**config.mk**
```make
export PLATFORM = ihp-sg13g2
export DESIGN_NAME = divider_32by16_seq
export DESIGN_NICKNAME = d
export VERILOG_FILES = /design/src/rtl/divider_pkg.sv /design/src/rtl/divider_32by16_seq_div_step.sv /design/src/rtl/divider_32by16_seq.sv
export SDC_FILE = /design/constraint.sdc
export NUM_CORES = 1
export LEC_CHECK = 0
export BUFFER_PORTS_ARGS = -buffer_cell sg13g2_buf_2
export CORE_MARGIN = 20
export CORE_UTILIZATION = 50
export CTS_CLUSTER_DIAMETER = 120
export DETAILED_ROUTE_END_ITERATION = 10
export GPL_TIMING_DRIVEN = 0
export PLACE_DENSITY = 0.7
export SLEW_MARGIN = 0
export SYNTH_ARGS = -nofsm -noshare
export SYNTH_HDL_FRONTEND = slang
export SYNTH_SLANG_ARGS = --single-unit
```
**constraint.sdc**
```tcl
create_clock -name clk -period 1.95 [get_ports clk]
set_input_delay 0.2925 -clock clk [delete_from_list [all_inputs] [get_ports clk]]
set_output_delay 0.2925 -clock clk [all_outputs]
set_load 0.1 [all_outputs]
```
**src/rtl/divider_pkg.sv**
```systemverilog
// Shared types and default widths for the sequential 32/16 restoring divider.
package divider_pkg;

    localparam int DIV_DVD_W  = 32;
    localparam int DIV_DVS_W  = 16;
    localparam int ITER_CNT_W = $clog2(DIV_DVS_W + 1);

    typedef enum logic [1:0] {
        IDLE  = 2'd0,
        CHECK = 2'd1,
        RUN   = 2'd2,
        DONE  = 2'd3
    } div_state_t;

endpackage

```
**src/rtl/divider_32by16_seq_div_step.sv**
```systemverilog
// One restoring-division iteration: shift in the next dividend bit, then
// trial-subtract the divisor (add of the inverted divisor with carry-in 1).
module div_step #(
    parameter int W = 16
) (
    input  logic [W:0]   prem_in,
    input  logic         dvd_bit,
    input  logic [W-1:0] divisor,
    output logic [W:0]   prem_out,
    output logic         q_bit
);

    logic [W+1:0] shifted;
    logic [W+1:0] diff;

    // Difference is kept one bit wider than the partial remainder so its MSB
    // is a reliable sign; the shifted value never exceeds 2*divisor-1.
    always_comb begin
        shifted  = {prem_in, dvd_bit};
        diff     = shifted + {2'b11, ~divisor} + {{(W+1){1'b0}}, 1'b1};
        q_bit    = ~diff[W+1];
        prem_out = q_bit ? diff[W:0] : shifted[W:0];
    end

endmodule

```
**src/rtl/divider_32by16_seq.sv**
```systemverilog
// Sequential restoring divider, DVD_W/DVS_W -> DVS_W quotient and remainder,
// one quotient bit per clock behind valid/ready request and response channels.
// Optional macro DIVIDER_EARLY_OUT_EN: finish in CHECK when dividend < divisor.
//
// state | meaning
// ------+-----------------------------------------------------------------
// IDLE  | waiting for a request, in_ready high
// CHECK | screen divide-by-zero / overflow (/ early-out), seed partial rem
// RUN   | one restoring iteration per clock, DVS_W iterations
// DONE  | result presented, held until out_ready
module divider_32by16_seq
    import divider_pkg::*;
#(
    parameter int DVD_W = DIV_DVD_W,
    parameter int DVS_W = DIV_DVS_W
) (
    input  logic             clk,
    input  logic             rst_n,
    input  logic             in_valid,
    output logic             in_ready,
    input  logic [DVD_W-1:0] dividend,
    input  logic [DVS_W-1:0] divisor,
    output logic             out_valid,
    input  logic             out_ready,
    output logic [DVS_W-1:0] quotient,
    output logic [DVS_W-1:0] remainder,
    output logic             div_by_zero,
    output logic             overflow,
    output logic             busy
);

    localparam int CNT_W = $clog2(DVS_W + 1);

    div_state_t       state_q, state_d;
    logic [DVD_W-1:0] dvd_q, dvd_d;
    logic [DVS_W-1:0] dvs_q, dvs_d;
    logic [DVS_W:0]   prem_q, prem_d;
    logic [CNT_W-1:0] cnt_q, cnt_d;
    logic [DVS_W-1:0] quo_q, quo_d;
    logic [DVS_W-1:0] rem_q, rem_d;
    logic             dbz_q, dbz_d;
    logic             ovf_q, ovf_d;

    logic [DVS_W:0]   step_prem;
    logic             step_qbit;

    // Next dividend bit is always the MSB of the (left-shifting) lower half.
    div_step #(.W(DVS_W)) u_step (
        .prem_in  (prem_q),
        .dvd_bit  (dvd_q[DVS_W-1]),
        .divisor  (dvs_q),
        .prem_out (step_prem),
        .q_bit    (step_qbit)
    );

    // State register and datapath flops; reset discards any in-flight division.
    always_ff @(posedge clk or negedge rst_n) begin
        if (!rst_n) begin
            state_q <= IDLE;
            dvd_q   <= '0;
            dvs_q   <= '0;
            prem_q  <= '0;
            cnt_q   <= '0;
            quo_q   <= '0;
            rem_q   <= '0;
            dbz_q   <= 1'b0;
            ovf_q   <= 1'b0;
        end else begin
            state_q <= state_d;
            dvd_q   <= dvd_d;
            dvs_q   <= dvs_d;
            prem_q  <= prem_d;
            cnt_q   <= cnt_d;
            quo_q   <= quo_d;
            rem_q   <= rem_d;
            dbz_q   <= dbz_d;
            ovf_q   <= ovf_d;
        end
    end

    // Next-state and datapath update; everything holds unless a state acts on it.
    always_comb begin
        state_d = state_q;
        dvd_d   = dvd_q;
        dvs_d   = dvs_q;
        prem_d  = prem_q;
        cnt_d   = cnt_q;
        quo_d   = quo_q;
        rem_d   = rem_q;
        dbz_d   = dbz_q;
        ovf_d   = ovf_q;

        case (state_q)
            IDLE: begin
                if (in_valid) begin
                    dvd_d   = dividend;
                    dvs_d   = divisor;
                    cnt_d   = '0;
                    dbz_d   = 1'b0;
                    ovf_d   = 1'b0;
                    state_d = CHECK;
                end
            end
            CHECK: begin
                if (dvs_q == '0) begin
                    dbz_d   = 1'b1;
                    quo_d   = '1;
                    rem_d   = dvd_q[DVS_W-1:0];
                    state_d = DONE;
                end
`ifdef DIVIDER_EARLY_OUT_EN
                else if ((dvd_q[DVD_W-1:DVS_W] == '0) && (dvd_q[DVS_W-1:0] < dvs_q)) begin
                    quo_d   = '0;
                    rem_d   = dvd_q[DVS_W-1:0];
                    state_d = DONE;
                end
`endif
                else if (dvd_q[DVD_W-1:DVS_W] >= dvs_q) begin
                    ovf_d   = 1'b1;
                    quo_d   = '1;
                    rem_d   = dvd_q[DVS_W-1:0];
                    state_d = DONE;
                end else begin
                    // Upper half < divisor guarantees the quotient fits.
                    prem_d  = {1'b0, dvd_q[DVD_W-1:DVS_W]};
                    cnt_d   = CNT_W'(DVS_W);
                    state_d = RUN;
                end
            end
            RUN: begin
                prem_d = step_prem;
                dvd_d  = {dvd_q[DVD_W-2:0], 1'b0};
                quo_d  = {quo_q[DVS_W-2:0], step_qbit};
                cnt_d  = cnt_q - CNT_W'(1);
                if (cnt_q == CNT_W'(1)) begin
                    rem_d   = step_prem[DVS_W-1:0];
                    state_d = DONE;
                end
            end
            default: begin
                if (out_ready) begin
                    state_d = IDLE;
                end
            end
        endcase
    end

    assign in_ready    = (state_q == IDLE);
    assign busy        = (state_q != IDLE);
    assign out_valid   = (state_q == DONE);
    assign quotient    = quo_q;
    assign remainder   = rem_q;
    assign div_by_zero = dbz_q;
    assign overflow    = ovf_q;

endmodule

```
==> impl_metrics.env, run 1 <==
export IMPL_outcome="finished, violations left"
export IMPL_violations="fanout limit, setup timing"
export IMPL_coreArea_mm2=0.02477
export IMPL_fin_ws_ps=-59.14
export IMPL_worstMarginPinSlew_ps=432.1
export IMPL_cp_top_family="simple AND/OR/NAND/NOR gates"
export IMPL_wl_metal4_mm=2.561
export IMPL_grt_pass1_vias=7408
export IMPL_synth_area_mm2=0.01284
export IMPL_crit_slowest_cell="nor4_2"
export IMPL_whs_path_depth=3
export IMPL_synthCells=900
export IMPL_synth_xor_area_share_pct=1.696
export IMPL_slowest_delay_ps=220
export IMPL_synth_compound_area_share_pct=17.52
export IMPL_drv_slew=0
export IMPL_htree_levels=4
export IMPL_gp_congestion=0.5233
export IMPL_worstHoldStart="dividend[0]"
export IMPL_ant_nets=0
export IMPL_synth_comb_area_leader="simple AND/OR/NAND/NOR gates"
export IMPL_cts_hold_buf=0
export IMPL_setup_violations=23
export IMPL_synth_seq_cells=106
export IMPL_ys_flop_type="dfrbpq_1"
export IMPL_wl_metal3_mm=16.10
export IMPL_tap_cells=0
export IMPL_fmax_mhz=497.7
export IMPL_endpoint_kind="register"
export IMPL_r2r_start="prem_q[10]"
export IMPL_drive_gt1_share_pct=19.26
export IMPL_gr_total_overflow=0
export IMPL_cp_start_kind="register"
export IMPL_hold_path_end="dvd_q[0]"
export IMPL_grt_setup_unrepaired="true"
export IMPL_r2r_slack_ps=-60
export IMPL_fp_dieW_um=200.2
export IMPL_syn_to_final_growth_pct=25.99
export IMPL_ff2ff_path_depth=14
export IMPL_syn_nets=952
export IMPL_regToRegEndpoint="remainder[12]"
export IMPL_cts_buffers=17
export IMPL_clock_sinks=106
export IMPL_grt_use_total_pct=11.79
export IMPL_yosysUniqueCellTypes=33
export IMPL_grt_max_degree=17
export IMPL_drc=0
export IMPL_vias=7639
export IMPL_viasPerCell=6.748
export IMPL_relSlewSlack_pct=82.77
export IMPL_drtIter0Drc=550
export IMPL_die_h_um=200.2
export IMPL_crit_required_ps=2120
export IMPL_num_rows=41
export IMPL_path_buf_inv=5
export IMPL_period_needed_ps=2009
export IMPL_timing_hold_ws_ps=173.6
export IMPL_wl_metal2_mm=17.19
export IMPL_clock_path_buffers=2
export IMPL_syn_area_per_cell_um2=14.27
export IMPL_grt_pass1_wl_mm=52.98
export IMPL_worstSkewPairLatency_ps=300
export IMPL_first_pass_iters=5
export IMPL_fin_nets=1180
export IMPL_drv_cap=0
export IMPL_synthSimpleGateAreaFrac_pct=26.73
export IMPL_cp_arrival_ps=2180
export IMPL_num_io_pins=89
export IMPL_clkSlewWorstSetupHoldPaths_ps=30
export IMPL_antenna_found_initial=0
export IMPL_dieArea_mm2=0.04010
export IMPL_crit_chain="buf_8, nand2b_1, nand3_1, nor4_2, nand3b_1, buf_4, nand4_1, nand3_1, buf_8, buf_16, buf_16, a22oi_1, a21o_1, nand4_1"
export IMPL_diodes=0
export IMPL_fin_crit_sh_pct=103.0
export IMPL_muxShareOfSynthArea_pct=4.664
export IMPL_crit_start="prem_q[10]"
export IMPL_yosysSeqAreaShare_pct=40.45
export IMPL_min_path_type="input pin to register"
export IMPL_drv_fanout=1
export IMPL_avgRoutedWirePerCell_um=31.79
export IMPL_crit_fanout=8
export IMPL_finalHoldViolations=0
export IMPL_cts_tree="built"
export IMPL_path_class="register to register"
export IMPL_dpl_hpwl_mm=27.52
export IMPL_wirelength_mm=35.98
export IMPL_fin_skew_ps=8.000
export IMPL_start_util_pct=51.83
export IMPL_ys_warn_count=1
export IMPL_io_buffers=88
export IMPL_cts_root_buf="buf_8"
-- what timing repair did --
item                       in CTS  in global routing
gates resized for setup        74                 68
pin swaps                      33                 51
setup buffers                  25                 33
setup endpoints to repair      47                 47
-- cell families after synthesis --
kind of cell,after synthesis
AO/OA/AOI/OAI,223
flip-flops,106
XOR/XNOR,15
AND/OR/NAND/NOR,381
multiplexers,33
buffers and inverters,142
-- worst reg2reg max path: cells and delay by family, from the launching register on --
family	cells	stage delay, ps
compound gates	2	370
flops	1	200
buf+inv	5	460
simple gates	7	850
-- routing by layer --
metal / GRT usage, % / share of wire [%] / vias to the layer above
Metal5: 0 / 0.36 / -
Metal2: 28.47 / 48 / 3538
Metal3: 19.23 / 45 / 391
Metal4: 0.5026 / 7.1 / 15
Metal1: - / - / 3695
-- placed cells by master (no fill, tap or decap), types with 2 or more instances in the layout --
| master | instances |
|---|---|
| buf_1 | 146 |
| buf_2 | 105 |
| dfrbpq_1 | 99 |
| nor2_1 | 85 |
| a21oi_1 | 81 |
| nand2_1 | 71 |
| o21ai_1 | 65 |
| inv_1 | 60 |
| nand4_1 | 41 |
| mux2_1 | 33 |
| and2_1 | 32 |
| a21o_1 | 29 |
| buf_8 | 27 |
| nand3_1 | 25 |
| buf_16 | 25 |
| a22oi_1 | 23 |
| nor3_1 | 19 |
| nand2b_1 | 15 |
| a221oi_1 | 14 |
| nor2b_1 | 13 |
| xnor2_1 | 11 |
| a21oi_2 | 10 |
| buf_4 | 9 |
| or2_1 | 9 |
| nor4_2 | 8 |
| or4_1 | 8 |
| and3_1 | 8 |
| nor4_1 | 8 |
| nand2_2 | 7 |
| nor2b_2 | 7 |
| dfrbpq_2 | 7 |
| and4_1 | 6 |
| or3_1 | 5 |
| xor2_1 | 4 |
| nand3b_1 | 4 |
| nor3_2 | 4 |
| nand2b_2 | 3 |
| inv_2 | 2 |
-- final cells by class --
class / instances / area, µm²
clock inverter: 6 / 32.66
buffer: 74 / 890.9
inverter: 56 / 308.4
fill: 1261 / 8597
clock buffer: 17 / 749.3
sequential: 106 / 5206
multi-input combinational: 652 / 6715
timing repair buffer: 221 / 2273
-- cell usage after synthesis, types with 5 or more instances --
| library cell | count | share of area, % |
|---|---|---|
| mux2_1 | 33 | 4.7 |
| buf_8 | 7 | 1.3 |
| nand4_1 | 41 | 3.5 |
| nand2_1 | 77 | 4.4 |
| xnor2_1 | 11 | 1.2 |
| a21o_1 | 30 | 3.0 |
| and2_1 | 33 | 2.3 |
| or2_1 | 9 | 0.64 |
| nor2b_1 | 18 | 1.3 |
| dfrbpq_1 | 106 | 40 |
| inv_1 | 56 | 2.4 |
| nand3_1 | 25 | 1.8 |
| nor3_1 | 23 | 1.6 |
| and3_1 | 9 | 0.89 |
| nor4_1 | 15 | 1.3 |
| or4_1 | 8 | 0.90 |
| or3_1 | 5 | 0.49 |
| a21oi_1 | 91 | 6.4 |
| nand2b_1 | 17 | 1.2 |
| a221oi_1 | 14 | 1.6 |
| buf_1 | 57 | 3.2 |
| and4_1 | 6 | 0.68 |
| o21ai_1 | 65 | 4.6 |
| nor2_1 | 86 | 4.9 |
| a22oi_1 | 23 | 1.9 |
| buf_2 | 10 | 0.71 |
| buf_4 | 12 | 1.4 |
-- sequential cells by signal (all words and copies together), names as in the netlist, 2 cells and up --
signal	flops
state_q	2
cnt_q	5
remainder	16
dvs_q	16
prem_q	17
dvd_q	32
quotient	16
-- worst max-delay path by stage --
stage	endpoint	slack [ps]	depth (start not counted)
6_report	remainder[12]	-60	14
3_3_place_gp	remainder[13]	-250	11
5_1_grt	remainder[9]	-170	14
3_5_place_dp	remainder[7]	-820	17
4_1_cts	prem_q[10]	-20	15
2_1_floorplan	cnt_q[3]	100	9
-- stage by stage --
stage	setup WS [ps]	util, %	cells	setup TNS, ps	instance area [µm²]
final	-59.14	65.30	1132	-581.8	16180
after global routing	-168.6	65.30	1132	-3518	16180
after CTS	-24.62	63.18	1111	-109.2	15650
after detailed placement	-815.2	57.31	1065	-23430	14200
after global placement	-248.9	55.05	988	-1856	13640
after floorplan	104.3	-	900	0	12840
Power of run 1 is not shown: default switching activity piles up to over one toggle a cycle in this logic, so the estimate is an artifact.
==> run 2, diff against run 1 <==
PLACE_DENSITY = 0.71   (was 0.7)
SYNTH_HIERARCHICAL = 1   (was not set)
==> impl_metrics.env, run 2 <==
export IMPL_synth_area_mm2=0.01202
export IMPL_relSlewSlack_pct=85.27
export IMPL_fp_dieW_um=195.1
export IMPL_grt_max_degree=17
export IMPL_ant_nets=0
export IMPL_fin_nets=1101
export IMPL_synth_seq_cells=106
export IMPL_avgRoutedWirePerCell_um=28.50
export IMPL_first_pass_iters=5
export IMPL_largest_reg_flops=32
export IMPL_clkSlewWorstSetupHoldPaths_ps=30
export IMPL_worstSkewPairLatency_ps=300
export IMPL_cp_arrival_ps=2520
export IMPL_fmax_mhz=427.0
export IMPL_synth_area_top_cells="dfrbpq_1 (43%), o21ai_1 (5.8%), a221oi_1 (5.0%)"
export IMPL_cp_start_kind="register"
export IMPL_num_io_pins=89
export IMPL_setup_violations=34
export IMPL_postLayoutCellArea_mm2=0.01492
export IMPL_nFillCells=1244
export IMPL_yosysUniqueCellTypes=36
export IMPL_grt_pass1_vias=6636
export IMPL_path_class="register to register"
export IMPL_yosysSeqAreaShare_pct=43.20
export IMPL_drv_fanout=1
export IMPL_synth_top_cell_by_area="dfrbpq_1"
export IMPL_finalHoldViolations=0
export IMPL_muxShareOfSynthArea_pct=3.336
export IMPL_timing_hold_ws_ps=181.0
export IMPL_period_needed_ps=2342
export IMPL_drtIter0Drc=443
export IMPL_cp_top_family="simple AND/OR/NAND/NOR gates"
export IMPL_grt_use_total_pct=10.57
export IMPL_clock_sinks=106
export IMPL_fin_util_pct=63.85
export IMPL_antenna_found_initial=0
export IMPL_gp_congestion=0.5324
export IMPL_crit_chain="nor2b_2, o21ai_1, buf_1, nand3_1, nand3b_1, buf_4, nand3_1, buf_1, nand4_1, o21ai_1, a21oi_1, nor3_2, buf_8, buf_2, nor2_2, xor2_1, buf_2, and2_1, or3_1"
export IMPL_tap_cells=0
export IMPL_crit_required_ps=2130
export IMPL_worstMarginPinSlew_ps=369.4
export IMPL_gr_total_overflow=0
export IMPL_syn_to_final_growth_pct=24.14
export IMPL_cts_tree="built"
export IMPL_synth_compound_area_share_pct=16.09
export IMPL_viasPerCell=6.362
export IMPL_largest_register="dvd_q"
export IMPL_wirelength_mm=30.24
export IMPL_endpoint_kind="register"
export IMPL_vias=6750
export IMPL_drc=0
export IMPL_fin_ws_ps=-391.8
export IMPL_io_buffers=88
export IMPL_fin_crit_sh_pct=120.1
export IMPL_synth_commonest_cells="dfrbpq_1 (106), o21ai_1 (77), nor2_1 (71)"
export IMPL_diodes=0
export IMPL_drive_gt1_share_pct=19.60
export IMPL_cts_buffers=17
export IMPL_place_area_mm2=0.01333
export IMPL_syn_area_per_cell_um2=14.88
export IMPL_area_sequential_mm2=0.005220
export IMPL_path_buf_inv=6
export IMPL_fin_skew_ps=4.960
export IMPL_outcome="finished, violations left"
export IMPL_syn_nets=860
export IMPL_layout_common_cells="buf_1 (151), buf_2 (118), dfrbpq_1 (91)"
export IMPL_top_regs="dvd_q x32, prem_q x17"
export IMPL_crit_slowest_cell="o21ai_1"
export IMPL_synth_top_area_share_pct=43.20
export IMPL_ys_warn_count=4
export IMPL_dieArea_mm2=0.03804
export IMPL_num_rows=40
export IMPL_min_path_type="input pin to register"
export IMPL_violations="fanout limit, setup timing"
export IMPL_drv_slew=0
export IMPL_synthMostInstantiatedCell="dfrbpq_1"
export IMPL_synthCells=808
export IMPL_drv_cap=0
export IMPL_crit_fanout=5
export IMPL_dpl_hpwl_mm=22.97
export IMPL_synthSimpleGateAreaFrac_pct=26.51
export IMPL_ys_flop_type="dfrbpq_1"
export IMPL_coreArea_mm2=0.02337
export IMPL_grt_setup_unrepaired="true"
export IMPL_final_common_cell="buf_1"
export IMPL_clock_path_buffers=2
export IMPL_synth_xor_area_share_pct=3.985
export IMPL_grt_pass1_wl_mm=46.07
export IMPL_die_h_um=195.1
export IMPL_slowest_delay_ps=210
export IMPL_htree_levels=4
export IMPL_cts_root_buf="buf_8"
export IMPL_synth_comb_area_leader="simple AND/OR/NAND/NOR gates"
export IMPL_multi_input_area_mm2=0.006089
export IMPL_start_util_pct=51.44
[run 2: cell types whose count changed after synthesis, moves of 20 or more]
cell and delta:
a21oi_1 -37, nand4_1 -36, buf_1 -20, a221oi_1 +27, a21o_1 -23, a22oi_1 -20
[run 2: final timing paths]
check | startpoint | end | slack (ps) | cells past startpoint
max | dvs_q[0] | remainder[3] | -390 | 19
min | divisor[12] | dvs_q[12] | 180 | 2
max reg2reg | dvs_q[0] | remainder[3] | -390 | 19
min reg2reg | overflow | overflow | 290 | 2
max in group asynchronous | rst_n | dvd_q[28] | 990 | 4
min in group asynchronous | rst_n | remainder[3] | 350 | 2
[run 2: cell families (layout without fill, tap and decap cells)]
kind of cell,after synthesis,after routing
buffers and inverters,110,363
DFF,106,106
xor gates and xnor gates,33,33
muxes,22,22
and+or+nand+nor,353,353
AOI/OAI and AO/OA,184,184
[run 2: final cells by class]
cell class / instances / share of cell area (%)
Inverter: 55 / 2.201
Sequential cell: 106 / 34.98
Clock buffer: 25 / 5.411
Timing Repair Buffer: 222 / 12.91
Buffer: 55 / 3.465
Clock inverter: 6 / 0.2189
Multi-Input combinational cell: 592 / 40.81
[run 2: timing repair]
| action | CTS | global route |
|---|---|---|
| pin swaps | 43 | 28 |
| resized for setup | 44 | 18 |
| setup endpoints to repair | 37 | 56 |
| setup buffers | 66 | 9 |
| hold buffers | 0 | 0 |
[run 2: per-layer routing]
layer / up-vias / routed length, µm / global-route usage, %
Metal2: 3124 / 15450 / 26.82
Metal5: - / 0 / 0
Metal1: 3374 / - / -
Metal3: 252 / 13030 / 16.14
Metal4: 0 / 1748 / 0.5914
[run 2: stage by stage]
stage	TNS, ps	cells	worst slack, ps
after floorplan	-92.50	808	-15.37
after global placement	-19120	896	-733.3
after detailed placement	-23380	964	-1008
after CTS	-6876	1061	-258.5
after global routing	-15180	1061	-519.0
final	-10800	1061	-391.8
[run 2: worst reg2reg max path, stage delays in order (launching register included)]
cell and delay (ps):
dfrbpq_2 190, nor2b_2 130, o21ai_1 80, buf_1 90, nand3_1 60, nand3b_1 100, buf_4 110, nand3_1 60
buf_1 80, nand4_1 90, o21ai_1 210, a21oi_1 130, nor3_2 190, buf_8 140, buf_2 90, nor2_2 40
xor2_1 100, buf_2 100, and2_1 80, or3_1 140
Power of run 2 is left out for the same reason.
